## src/rtl/min_max_ctrl.sv

```systemverilog
// min_max_ctrl: synchronises and debounces the board buttons and switches, and holds the
//   editable min/max/value registers with min <= max. It also generates the osc strobe.
// Latency: pin edge to register update is 2 + DEBOUNCE_CYCLES + 1 cycles. com_o lags 3 cycles.
// Backpressure: none; every output is registered and updates unconditionally.
// Optional auto-repeat on held up/down buttons: define MIN_MAX_CTRL_AUTOREPEAT_EN.
module min_max_ctrl #(
  parameter int VALSIZE         = 4,
  parameter int DEBOUNCE_CYCLES = 4,
  parameter int OSC_PERIOD      = 8,
  parameter int OSC_HIGH        = 2
`ifdef MIN_MAX_CTRL_AUTOREPEAT_EN
  ,
  parameter int REPEAT_DELAY    = 20,
  parameter int REPEAT_RATE     = 10
`endif
) (
  input  logic               clk_i,
  input  logic               rst_i,
  input  logic               btn_up_i,
  input  logic               btn_down_i,
  input  logic               btn_sel_i,
  input  logic [1:0]         com_sw_i,
  output logic [1:0]         com_o,
  output logic [VALSIZE-1:0] min_o,
  output logic [VALSIZE-1:0] max_o,
  output logic [VALSIZE-1:0] val_o,
  output logic               osc_o,
  output logic [1:0]         sel_o
);

  localparam int DBW = (DEBOUNCE_CYCLES > 1) ? $clog2(DEBOUNCE_CYCLES) : 1;
  localparam logic [DBW-1:0] DB_LAST = DBW'(DEBOUNCE_CYCLES - 1);
  localparam int OW = $clog2(OSC_PERIOD);
  localparam logic [OW-1:0] OSC_LAST = OW'(OSC_PERIOD - 1);
  localparam logic [OW-1:0] OSC_HI   = OW'(OSC_HIGH);
  localparam logic [VALSIZE-1:0] VMAX = '1;
  localparam logic [VALSIZE-1:0] VZERO = '0;

  // Button bit order in all 3-bit vectors: [0] up, [1] down, [2] sel.
  localparam int B_UP  = 0;
  localparam int B_DN  = 1;
  localparam int B_SEL = 2;

  typedef enum logic [1:0] {
    S_VAL = 2'b00,
    S_MIN = 2'b01,
    S_MAX = 2'b10
  } sel_t;

  logic [2:0]         r_btn_s1;
  logic [2:0]         r_btn_s2;
  logic [1:0]         r_com_s1;
  logic [1:0]         r_com_s2;
  logic [1:0]         r_com;
  logic [1:0]         r_vld_sh;
  logic [DBW-1:0]     r_db_cnt [3];
  logic [2:0]         r_deb;
  logic [2:0]         r_deb_d;
  logic [2:0]         r_armed;
  logic [OW-1:0]      r_osc_cnt;
  logic               r_osc;
  sel_t               r_sel;
  logic [VALSIZE-1:0] r_min;
  logic [VALSIZE-1:0] r_max;
  logic [VALSIZE-1:0] r_val;

  logic               w_sync_vld;
  logic [2:0]         w_edge;
  logic [1:0]         w_rep;
  logic               w_sel_evt;
  logic               w_up_evt;
  logic               w_dn_evt;
  logic               w_up;
  logic               w_dn;

  // Two-flop synchronisers for buttons and mode switches, plus the registered com output.
  // r_vld_sh marks when the synchroniser outputs reflect real pin levels after reset.
  always_ff @(posedge clk_i or posedge rst_i) begin
    if (rst_i) begin
      r_btn_s1 <= '0;
      r_btn_s2 <= '0;
      r_com_s1 <= '0;
      r_com_s2 <= '0;
      r_com    <= '0;
      r_vld_sh <= '0;
    end else begin
      r_btn_s1 <= {btn_sel_i, btn_down_i, btn_up_i};
      r_btn_s2 <= r_btn_s1;
      r_com_s1 <= com_sw_i;
      r_com_s2 <= r_com_s1;
      r_com    <= r_com_s2;
      r_vld_sh <= {r_vld_sh[0], 1'b1};
    end
  end

  assign w_sync_vld = r_vld_sh[1];

  // Debounce: the level flips after DEBOUNCE_CYCLES consecutive mismatching cycles.
  // A button is armed only once it has been seen released after reset, so a button
  // held through reset produces no event until it is released and pressed again.
  always_ff @(posedge clk_i or posedge rst_i) begin
    if (rst_i) begin
      for (int i = 0; i < 3; i++) r_db_cnt[i] <= '0;
      r_deb   <= '0;
      r_deb_d <= '0;
      r_armed <= '0;
    end else begin
      r_deb_d <= r_deb;
      for (int i = 0; i < 3; i++) begin
        if (r_btn_s2[i] == r_deb[i]) begin
          r_db_cnt[i] <= '0;
        end else if (r_db_cnt[i] == DB_LAST) begin
          r_deb[i]    <= r_btn_s2[i];
          r_db_cnt[i] <= '0;
        end else begin
          r_db_cnt[i] <= r_db_cnt[i] + DBW'(1);
        end
        if (w_sync_vld && !r_btn_s2[i]) r_armed[i] <= 1'b1;
      end
    end
  end

  assign w_edge    = r_deb & ~r_deb_d & r_armed;
  assign w_sel_evt = w_edge[B_SEL];

`ifdef MIN_MAX_CTRL_AUTOREPEAT_EN
  localparam int RMAX = (REPEAT_DELAY > REPEAT_RATE) ? REPEAT_DELAY : REPEAT_RATE;
  localparam int RW   = $clog2(RMAX + 1);
  localparam logic [RW-1:0] R_DELAY = RW'(REPEAT_DELAY);
  localparam logic [RW-1:0] R_RATE  = RW'(REPEAT_RATE);

  logic [RW-1:0] r_rep_cnt [2];
  logic [1:0]    r_rep_ph;

  // Repeat fires REPEAT_DELAY cycles after the press event, then every REPEAT_RATE.
  always_comb begin
    w_rep = '0;
    for (int i = 0; i < 2; i++) begin
      w_rep[i] = r_deb[i] & r_armed[i] &
                 (r_rep_ph[i] ? (r_rep_cnt[i] == R_RATE) : (r_rep_cnt[i] == R_DELAY));
    end
  end

  // Hold-time counters for up/down; cleared on release and on any sel event.
  always_ff @(posedge clk_i or posedge rst_i) begin
    if (rst_i) begin
      for (int i = 0; i < 2; i++) r_rep_cnt[i] <= '0;
      r_rep_ph <= '0;
    end else begin
      for (int i = 0; i < 2; i++) begin
        if (!r_deb[i] || w_sel_evt) begin
          r_rep_cnt[i] <= '0;
          r_rep_ph[i]  <= 1'b0;
        end else if (w_rep[i]) begin
          r_rep_cnt[i] <= RW'(1);
          r_rep_ph[i]  <= 1'b1;
        end else begin
          r_rep_cnt[i] <= r_rep_cnt[i] + RW'(1);
        end
      end
    end
  end
`else
  assign w_rep = '0;
`endif

  assign w_up_evt = w_edge[B_UP] | w_rep[B_UP];
  assign w_dn_evt = w_edge[B_DN] | w_rep[B_DN];
  // sel wins over up/down; simultaneous up and down cancel each other.
  assign w_up = w_up_evt & ~w_dn_evt & ~w_sel_evt;
  assign w_dn = w_dn_evt & ~w_up_evt & ~w_sel_evt;

  // Edit-state FSM and the min/max/value registers; saturating, never wrapping.
  always_ff @(posedge clk_i or posedge rst_i) begin
    if (rst_i) begin
      r_sel <= S_VAL;
      r_min <= VZERO;
      r_max <= VMAX;
      r_val <= VZERO;
    end else if (w_sel_evt) begin
      case (r_sel)
        S_VAL:   r_sel <= S_MIN;
        S_MIN:   r_sel <= S_MAX;
        default: r_sel <= S_VAL;
      endcase
    end else begin
      case (r_sel)
        S_VAL: begin
          if (w_up && r_val != VMAX) r_val <= r_val + 1'b1;
          else if (w_dn && r_val != VZERO) r_val <= r_val - 1'b1;
        end
        S_MIN: begin
          if (w_up && r_min < r_max) r_min <= r_min + 1'b1;
          else if (w_dn && r_min != VZERO) r_min <= r_min - 1'b1;
        end
        S_MAX: begin
          if (w_up && r_max != VMAX) r_max <= r_max + 1'b1;
          else if (w_dn && r_max > r_min) r_max <= r_max - 1'b1;
        end
        default: r_sel <= S_VAL;
      endcase
    end
  end

  // Free-running oscillation counter; strobe is high for the first OSC_HIGH counts.
  always_ff @(posedge clk_i or posedge rst_i) begin
    if (rst_i) begin
      r_osc_cnt <= '0;
      r_osc     <= 1'b0;
    end else begin
      r_osc     <= (r_osc_cnt < OSC_HI);
      r_osc_cnt <= (r_osc_cnt == OSC_LAST) ? '0 : r_osc_cnt + OW'(1);
    end
  end

  assign com_o = r_com;
  assign min_o = r_min;
  assign max_o = r_max;
  assign val_o = r_val;
  assign osc_o = r_osc;
  assign sel_o = r_sel;

endmodule

```

## config.mk

```make
export PLATFORM = ihp-sg13g2
export DESIGN_NAME = min_max_ctrl
export DESIGN_NICKNAME = d
export VERILOG_FILES = /design/src/rtl/min_max_ctrl.sv
export SDC_FILE = /design/constraint.sdc
export NUM_CORES = 1
export LEC_CHECK = 0
export BUFFER_PORTS_ARGS = -buffer_cell sg13g2_buf_2
export CAP_MARGIN = 40
export CELL_PAD_IN_SITES_DETAIL_PLACEMENT = 0
export CELL_PAD_IN_SITES_GLOBAL_PLACEMENT = 1
export CORE_ASPECT_RATIO = 1.2
export CORE_MARGIN = 18
export CORE_UTILIZATION = 47
export DETAILED_ROUTE_END_ITERATION = 10
export GPL_ROUTABILITY_DRIVEN = 0
export PLACE_DENSITY = 0.78
export SLEW_MARGIN = 20
export SYNTH_ARGS = -nofsm -noshare
export SYNTH_HDL_FRONTEND = slang
export SYNTH_SLANG_ARGS = --single-unit
```

## constraint.sdc

```tcl
create_clock -name clk_i -period 1.65 [get_ports clk_i]
set_input_delay 0.33 -clock clk_i [delete_from_list [all_inputs] [get_ports clk_i]]
set_output_delay 0.33 -clock clk_i [all_outputs]
set_load 0.03 [all_outputs]
```

# Yosys cells after proc, flatten, opt, wreduce, memory -nomap -nowiden

Cells that the tools add are included.

Reductions and logical operators: 25
Eq/ne operators: 12
Mux-type cells: 16
Order comparisons: 3
Add/subtract/negate cells: 10
Bitwise operators: 13

Operator list:

| operator                                                    | count |
|---|---|
| 2-to-1 mux 4 bit                                            | 6 |
| 2-to-1 mux 2 bit                                            | 8 |
| adder 4 x 1 -> 4 bit (second input constant)                | 3 |
| subtractor 4 x 1 -> 4 bit (second input constant)           | 3 |
| logical AND 1 bit                                           | 9 |
| AND reduction 3 bit                                         | 3 |
| equality test 2 bit (second input constant)                 | 4 |
| != test 4 bit (second input constant)                       | 2 |
| nonzero test 4 bit                                          | 2 |
| adder 2 x 1 -> 2 bit (second input constant)                | 3 |
| bitwise AND 3 bit                                           | 2 |
| inverter 1 bit                                              | 6 |
| AND reduction 2 bit                                         | 3 |
| nonzero test 2 bit                                          | 3 |
| bitwise AND 1 bit                                           | 4 |
| greater-than comparator 4 bit                               | 1 |
| less-than comparator 4 bit                                  | 1 |
| case mux 2 bit (2 select lines)                             | 1 |
| adder 3 x 1 -> 3 bit (second input constant)                | 1 |
| equality test 1 bit                                         | 3 |
| equality test 3 bit (second input constant)                 | 1 |
| logical NOT 1 bit                                           | 3 |
| less-than comparator 3 x 2 -> 1 bit (second input constant) | 1 |
| 2-to-1 mux 3 bit                                            | 1 |
| other kinds (5)                                             | 5 |

Word-level logic and storage cells: 101
Output and inout bits: 17
Input bits: 7
Bits in registers: 47

# Longest topological paths before layout

Gate-level depths: netlist (run 1).

Word-level depth: 9
Mapped depth: 7
Depth with buffers taken out: 5

# Least setup slack after synthesis (run 1)

OpenSTA, ideal clock, no wires.

Path type: register to register
Start: register r_min[1], in the netlist min_o[1]
End: register r_max[2], in the netlist max_o[2]
Cell stages (with the launch flop): 7
Arrival: 1.100 ns
Buffers on the path: 1
Setup slack: 0.413 ns
Data required time: 1.513 ns
Cells stage by stage: dfrbpq_1 > buf_2 > nor3_1 > a221oi_1 > a221oi_1 > a221oi_1 > nor4_2

Word-level cells in the longest chain between the ends: 4

Ends and longest elaborated chain:

| what                          | line | source |
|---|---|---|
| start: declaration            | 63   | `logic [VALSIZE-1:0] r_min;` |
| start signal: assignment      | 193  | `if (w_up && r_min < r_max) r_min <= r_min + 1'b1;` |
| start signal: assignment      | 194  | `else if (w_dn && r_min != VZERO) r_min <= r_min - 1'b1;` |
| greater-than comparator 4 bit | 198  | `else if (w_dn && r_max > r_min) r_max <= r_max - 1'b1;` |
| logical AND 1 bit             | 198  |  |
| nonzero test 2 bit (no line)  | n/a  |  |
| AND reduction 3 bit (no line) | n/a  |  |
| end signal: assignment        | 197  | `if (w_up && r_max != VMAX) r_max <= r_max + 1'b1;` |
| end signal: assignment        | 198  |  |
| end: declaration              | 64   | `logic [VALSIZE-1:0] r_max;` |

Every way passes these cells.
A chain may end at the register's enable or synchronous reset.

# Worst setup path after layout (run 1)

Start: register r_deb[1]
End: register r_max[0], in the netlist max_o[0]

Word-level cells in the longest chain between the ends: 8
Elaborated cells on any way between the ends: 12
Those cells by class: mux (1); bitwise (7); reduce/logical (4)

Ends and longest elaborated chain:

| what                             | line | source |
|---|---|---|
| start: declaration               | 57   | `logic [2:0] r_deb;` |
| start signal: indexed assignment | 113  | `r_deb[i] <= r_btn_s2[i];` |
| bitwise AND 3 bit * (2 in a row) | 123  | `assign w_edge = r_deb & ~r_deb_d & r_armed;` |
| inverter 1 bit                   | 170  | `assign w_up = w_up_evt & ~w_dn_evt & ~w_sel_evt;` |
| bitwise AND 1 bit (2 in a row)   | 170  |  |
| logical AND 1 bit                | 197  |  |
| nonzero test 2 bit (no line)     | n/a  |  |
| AND reduction 3 bit (no line)    | n/a  |  |

Every way passes the cells marked *; elsewhere a longest branch is shown, timed or not.

==> impl_metrics.env, run 1 <==
export IMPL_cts_tree="done"
export IMPL_clockRootBuffer="buf_4"
export IMPL_leakagePower_nw=239
export IMPL_clk_latency_ns=0.23
export IMPL_p_clk_share_pct=13.1
export IMPL_fanout_violations=0
export IMPL_antenna_left=0
export IMPL_cts_resized=0
export IMPL_grt_overflow_total=0
export IMPL_fp_row_count=25
export IMPL_peakVddDrop_mv=11.1
export IMPL_fin_crit_ns=1.36
export IMPL_avgSynthCellArea_um2=19.5
export IMPL_placed_area_um2=4020
export IMPL_h_tree_depth=3
export IMPL_drc=0
export IMPL_die_height_um=134
export IMPL_grt_use_metal2_pct=14.9
export IMPL_syn_inst=193
export IMPL_vias=1484
export IMPL_busiest_layer="Metal2"
export IMPL_grt_max_degree=9
export IMPL_grtUsageTotal_pct=5.17
export IMPL_comb_power_share_pct=25.9
export IMPL_place_inst=223
export IMPL_syn_to_final_growth_pct=10.9
export IMPL_max_stage_delay_ns=0.26
export IMPL_portBuffers=23
export IMPL_p_sw_share_pct=26.2
export IMPL_seq_area_frac_synth_pct=61.2
export IMPL_initial_core_util_pct=49.1
export IMPL_clock_path_buffers=2
export IMPL_clkTransAtPathRegs_ns=0.05
export IMPL_yosysWarningCount=1
export IMPL_drtIter0Drc=110
export IMPL_startpoint_type="flip-flop"
export IMPL_synthDistinctLibCells=31
export IMPL_timing_final_ws_setup_ns=0.290
export IMPL_grt_pass1_vias=1446
export IMPL_synth_top_cells_by_count="dfrbpq_1, o21ai_1, inv_1, nand2_1, nor2_1"
export IMPL_crit_chain="nand3b_1 > nand3b_1 > a221oi_1 > buf_2 > buf_1 > nand2b_1 > and3_1"
export IMPL_finalHoldWorstSlack_ns=0.186
export IMPL_drtPass1Iterations=4
export IMPL_synth_area_leaders="dfrbpq_1, o21ai_1, xnor2_1"
export IMPL_crit_slowest_cell="nand3b_1"
export IMPL_setup_tns_ns=0
export IMPL_die_area_um2=15800
export IMPL_fmax_mhz=735
export IMPL_finalCritPeriodShare_pct=82.4
export IMPL_core_area_um2=7670
export IMPL_nets=244
export IMPL_sequentialPowerShare_pct=61.0
export IMPL_hold_violations=0
export IMPL_dp_slack_ns=0.137
export IMPL_critPathRequiredTime_ns=1.77
export IMPL_gr_usage_metal3_pct=6.92
export IMPL_synth_fp_nets=200
export IMPL_detail_route_wirelength_um=5460
export IMPL_utilization_pct=54.5
export IMPL_ios=24
export IMPL_p_int_mw=2.39
export IMPL_setup_violations_final=0
export IMPL_power_density_nw_per_um2=777
export IMPL_syn_area_um2=3760
export IMPL_end_kind="flip-flop"
export IMPL_power_total_mw=3.24
export IMPL_hold_class="in2reg"
export IMPL_antenna_found_initial=0
export IMPL_crit_family="simple AND/OR/NAND/NOR gates"
export IMPL_stdcell_count=236
export IMPL_yosys_cell_count_top_type="dfrbpq_1"
export IMPL_cts_inserted_buffers=9
export IMPL_critPathKind="reg2reg"
export IMPL_synth_area_leader_cell="dfrbpq_1"
export IMPL_final_max_slew_violation_count=0
export IMPL_fin_skew_ns=0.00869
export IMPL_stdcell_area_um2=4170
export IMPL_wire_per_inst_um=23.1
export IMPL_clkSinkCount=47
export IMPL_cp_max_fo=7
export IMPL_status="complete, no violations"
export IMPL_synth_seq_cells=47
export IMPL_crit_top_cell="nand3b_1"
export IMPL_synth_ff_type="dfrbpq_1"
export IMPL_die_x_um=118
export IMPL_rsz0062_at_grt="no"
export IMPL_dpl_hpwl_um=4200
export IMPL_diodes=0
export IMPL_grt_pass1_wl_um=8870
export IMPL_worst_endpoint_arrival_ns=1.48
export IMPL_crit_buf_inv=2
export IMPL_relSlewSlack_pct=84.9
export IMPL_maxCapViolations=0
export IMPL_synth_top_area_share_pct=61.2
export IMPL_p_sw_mw=0.849
export IMPL_worst_slew_pin_slew_ns=0.378
export IMPL_viasPerCell=6.29
export IMPL_nWellTaps=0
export IMPL_use_metal4_pct=0
export IMPL_drive_gt1_share_pct=16.1
==> power groups by stage <==
stage	clock network, mW	logic (mW)	registers (mW)
after floorplan	0	0.550	2.05
after global placement	0	0.806	1.98
after detailed placement	0	0.832	2.00
after CTS	0.444	0.837	1.98
after global routing	0.478	0.940	2.00
final	0.426	0.840	1.98
==> cell usage in the layout, fill, tap and decap left out, types with 2 or more instances in the layout <==
cell type / Yosys / final
dfrbpq_1: 47 / 47
buf_2: 3 / 27
o21ai_1: 16 / 16
inv_1: 14 / 15
nand2_1: 14 / 14
buf_1: 3 / 13
nor2_1: 12 / 12
buf_4: 1 / 9
nand2b_1: 8 / 8
xnor2_1: 8 / 8
a221oi_1: 7 / 7
nand3b_1: 7 / 7
nand4_1: 7 / 7
a21o_1: 6 / 6
and3_1: 5 / 5
a21oi_1: 5 / 5
nor2b_1: 4 / 4
nand3_1: 4 / 4
nor3_1: 3 / 3
xor2_1: 3 / 3
nor4_1: 3 / 3
or3_1: 2 / 2
and4_1: 2 / 2
or2_1: 2 / 2
==> worst paths after layout <==
path	startpoint	end	slack (ns)	depth (start not counted)
max in group asynchronous	rst_i	min_o[1]$_DFFE_PP0P_	0.83	4
worst min-delay path	com_sw_i[1]	r_com_s1[1]$_DFF_PP0_	0.19	1
min in group asynchronous	rst_i	r_btn_s1[2]$_DFF_PP0_	0.44	2
worst max register to register	r_deb[1]$_DFFE_PP0P_	max_o[0]$_DFFE_PP1P_	0.29	7
worst min register to register	r_vld_sh[0]$_DFF_PP0_	r_vld_sh[1]$_DFF_PP0_	0.20	0
worst max-delay path	r_deb[1]$_DFFE_PP0P_	max_o[0]$_DFFE_PP1P_	0.29	7
==> layout make-up <==
type,count,area (um^2)
Clock buffer,9,131
Inverter,14,76.2
Timing Repair Buffer,40,339
Fill cell,425,3490
Tie cell,1,7.26
Sequential cell,47,2300
Multi-Input combinational cell,124,1310
Clock inverter,1,5.44
==> logic make-up after synthesis <==
| logic type | synth area share [%] |
|---|---|
| compound gates | 10.1 |
| xor+xnor | 4.24 |
| buf+inv | 3.71 |
| flops | 61.2 |
| mux | 0.482 |
| other cells | 0.193 |
| simple gates | 20.1 |
==> layer usage <==
layer   wire, um  up-vias
Metal1         -      798
Metal2      3110      638
Metal3      2110       48
Metal4       231        0
Metal5         0        -
==> state kept, by name (all words and copies together) (netlist names), 3 cells and up <==
register,count
max_o,4
min_o,4
r_armed,3
r_btn_s1,3
r_btn_s2,3
r_db_cnt,6
r_deb,3
r_deb_d,3
r_osc_cnt,3
val_o,4
==> repair_timing <==
item / CTS / global route
endpoints found under the setup margin: 0 / 1
setup buffers: 0 / 3
hold buffers: 0 / 0
==> worst register-to-register path, stage delays in order (launching register included) <==
cell	delay, ns
dfrbpq_1	0.21
nand3b_1	0.23
nand3b_1	0.26
a221oi_1	0.15
buf_2	0.14
buf_1	0.09
nand2b_1	0.07
and3_1	0.11
Note: power is estimated with default switching activity, not from simulation.
==> run 2, diff against run 1 <==
- ABC_AREA: default -> 1
- CORE_UTILIZATION: 47 -> 42
- PLACE_DENSITY: 0.78 -> 0.74
- clock period: 1.65 -> 1.2 ns (I/O delays scaled with it)
==> run 2 against run 1 <==
Net effect: the run now ends with negative setup slack unresolved; cell area rose by 3.7%; final cell count increased by 14%; first-iteration DRC count shrank 48%; clock-buffer cell count stayed put; critical endpoint is now min_o[1]$_DFFE_PP0P_.
==> impl_metrics.env, run 2 <==
export IMPL_end_kind="flip-flop"
export IMPL_die_x_um=121
export IMPL_metal4_wirelength_um=58
export IMPL_violations="negative setup slack"
export IMPL_max_stage_delay_ns=0.20
export IMPL_viasPerCell=5.07
export IMPL_synth_top_area_share_pct=62.9
export IMPL_fmax_mhz=828
export IMPL_fanout_violations=0
export IMPL_clkTransAtPathRegs_ns=0.05
export IMPL_cts_tree="done"
export IMPL_critPathKind="reg2reg"
export IMPL_synthDistinctLibCells=25
export IMPL_clk_latency_ns=0.23
export IMPL_rsz0062_at_grt="yes"
export IMPL_yosysWarningCount=1
export IMPL_synth_ff_type="dfrbpq_1"
export IMPL_clkSinkCount=47
export IMPL_finalCritPeriodShare_pct=101
export IMPL_maxCapViolations=0
export IMPL_largest_register="r_db_cnt"
export IMPL_cts_inserted_buffers=9
export IMPL_clockRootBuffer="buf_4"
export IMPL_setup_violations_final=3
export IMPL_antenna_found_initial=0
export IMPL_hold_class="in2reg"
export IMPL_syn_to_final_growth_pct=18.2
export IMPL_drtPass1Iterations=4
export IMPL_diodes=0
export IMPL_worst_endpoint_arrival_ns=1.31
export IMPL_grtUsageTotal_pct=4.58
export IMPL_crit_family="simple AND/OR/NAND/NOR gates"
export IMPL_drtIter0Drc=57
export IMPL_syn_area_um2=3660
export IMPL_place_inst=256
export IMPL_final_common_cell="dfrbpq_1"
export IMPL_synth_area_leader_cell="dfrbpq_1"
export IMPL_grt_overflow_total=0
export IMPL_leakagePower_nw=270
export IMPL_status="complete, but fails checks"
export IMPL_timing_final_ws_setup_ns=-0.00725
export IMPL_portBuffers=23
export IMPL_whs_path_depth=1
export IMPL_vias=1369
export IMPL_synth_area_leaders="dfrbpq_1, nand2_1, xnor2_1"
export IMPL_reg2reg_depth=11
export IMPL_comb_power_share_pct=33.5
export IMPL_p_sw_share_pct=28.4
export IMPL_crit_slowest_cell="dfrbpq_1"
export IMPL_cp_max_fo=8
export IMPL_grt_pass1_vias=1398
export IMPL_path_depth=11
export IMPL_stdcell_count=270
export IMPL_cts_hold_buffers_added=0
export IMPL_detail_route_wirelength_um=5020
export IMPL_sequentialPowerShare_pct=55.0
export IMPL_initial_core_util_pct=43.9
export IMPL_worst_slew_pin_slew_ns=0.212
export IMPL_core_area_um2=8350
export IMPL_nets=278
export IMPL_final_max_slew_violation_count=0
export IMPL_grt_max_degree=9
export IMPL_routed_wl_metal3_um=2020
export IMPL_hold_violations=0
export IMPL_crit_buf_inv=2
export IMPL_wire_per_inst_um=18.6
export IMPL_yosys_cell_count_top_type="dfrbpq_1"
export IMPL_critPathRequiredTime_ns=1.31
export IMPL_avgSynthCellArea_um2=18.4
export IMPL_ios=24
export IMPL_antenna_left=0
export IMPL_synth_fp_nets=206
export IMPL_startpoint_type="flip-flop"
export IMPL_synth_seq_cells=47
export IMPL_clock_path_buffers=2
export IMPL_wl_metal2_um=2940
export IMPL_die_height_um=138
export IMPL_p_clk_share_pct=11.6
export IMPL_h_tree_depth=3
export IMPL_utilization_pct=51.8
export IMPL_fin_crit_ns=1.21
export IMPL_peakVddDrop_mv=6.20
export IMPL_grt_pass1_wl_um=8270
export IMPL_final_cell_mix="dfrbpq_1, buf_1, buf_2, nor2_1, nand2_1"
export IMPL_power_density_nw_per_um2=1180
export IMPL_fill_cells=489
export IMPL_die_area_um2=16800
export IMPL_fin_skew_ns=0.00599
export IMPL_synth_top_cells_by_count="dfrbpq_1, nand2_1, nor2_1"
export IMPL_p_sw_mw=1.45
export IMPL_drc=0
export IMPL_largest_reg_flops=6
export IMPL_syn_inst=199
export IMPL_drive_gt1_share_pct=21.1
export IMPL_nWellTaps=0
export IMPL_relSlewSlack_pct=91.6
export IMPL_dpl_hpwl_um=3890
export IMPL_seq_area_frac_synth_pct=62.9
export IMPL_p_int_mw=3.67
export IMPL_crit_chain="nand2_2 > nor2_2 > nand3_1 > buf_8 > nor3_2 > nor2_1 > buf_1 > nor2b_1 > xor2_1 > nand2_1 > o21ai_1"
export IMPL_fp_row_count=26
-- run 2: cell count changes after synthesis, moves of 6 or more --
cell / delta
o21ai_1: -9
nand2_1: +12
a221oi_1: -7
nand3b_1: -6
nor2_1: +13
inv_1: +6
-- run 2: power by group through the flow --
stage | Sequential, mW | Clock, mW | Combinational, mW
after detailed placement | 2.84 | 0 | 1.65
after global routing | 2.86 | 0.677 | 1.91
after global placement | 2.84 | 0 | 1.63
final | 2.81 | 0.593 | 1.71
after CTS | 2.82 | 0.620 | 1.67
after floorplan | 2.98 | 0 | 0.956
-- run 2: through the flow --
step	hold WS, ns	power [mW]	cell area (um^2)	setup WS (ns)	TNS, ns
after floorplan	0.184	3.94	3660	0.00445	0
after global placement	0.184	4.47	4120	-0.0318	-0.0318
after detailed placement	0.184	4.49	4120	-0.0765	-0.218
after CTS	0.0845	5.11	4270	-0.00663	-0.00663
after global routing	0.0569	5.44	4330	-0.105	-0.508
final	0.0965	5.12	4330	-0.00725	-0.00855
-- run 2: layout make-up --
type,count,area (um^2),area share (%)
sequential,47,2300,53.2
multi-input combinational,126,1230,28.3
timing repair buffer,63,524,12.1
inverter,23,132,3.06
clock buffer,9,131,3.02
tie,1,7.26,0.168
clock inverter,1,5.44,0.126
-- run 2: layer usage --
layer	share of wire (%)	vias up	track usage (%)
Metal2	59	556	12.0
Metal4	1.2	0	0
Metal3	40	8	6.79
Metal5	0	-	0
Metal1	-	805	-
-- run 2: cells by family after synthesis --
kind of cell,after synthesis,share of synthesized area (%)
xor gates and xnor gates,17,6.74
buffers and inverters,25,4.36
and+or+nand+nor,88,20.2
DFF,47,62.9
other,1,0.198
AOI/OAI and AO/OA,21,5.65
-- run 2: worst paths after layout --
path                                           to                   from  slack (ns)
max reg2reg                  min_o[1]$_DFFE_PP0P_   r_deb[0]$_DFFE_PP0P_      -0.007
max in group asynchronous  r_osc_cnt[2]$_DFF_PP0_                  rst_i        0.63
min in group asynchronous    r_deb[2]$_DFFE_PP0P_                  rst_i        0.26
max                          min_o[1]$_DFFE_PP0P_   r_deb[0]$_DFFE_PP0P_      -0.007
min                         r_com_s1[0]$_DFF_PP0_            com_sw_i[0]         0.1
min reg2reg                    com_o[0]$_DFF_PP0_  r_com_s2[0]$_DFF_PP0_        0.19
-- run 2: worst reg2reg max path: stages, from the launching register on --
cell and delay (ns):
dfrbpq_1 0.20, nand2_2 0.06, nor2_2 0.06, nand3_1 0.11, buf_8 0.11, nor3_2 0.13
nor2_1 0.07, buf_1 0.07, nor2b_1 0.07, xor2_1 0.11, nand2_1 0.06, o21ai_1 0.04
-- run 2: repair_timing --
item / 4_1_cts / 5_1_grt
setup buffers: 0 / 4
pin swaps: 2 / 6
endpoints found under the setup margin: 9 / 12
gates resized for setup: 3 / 8
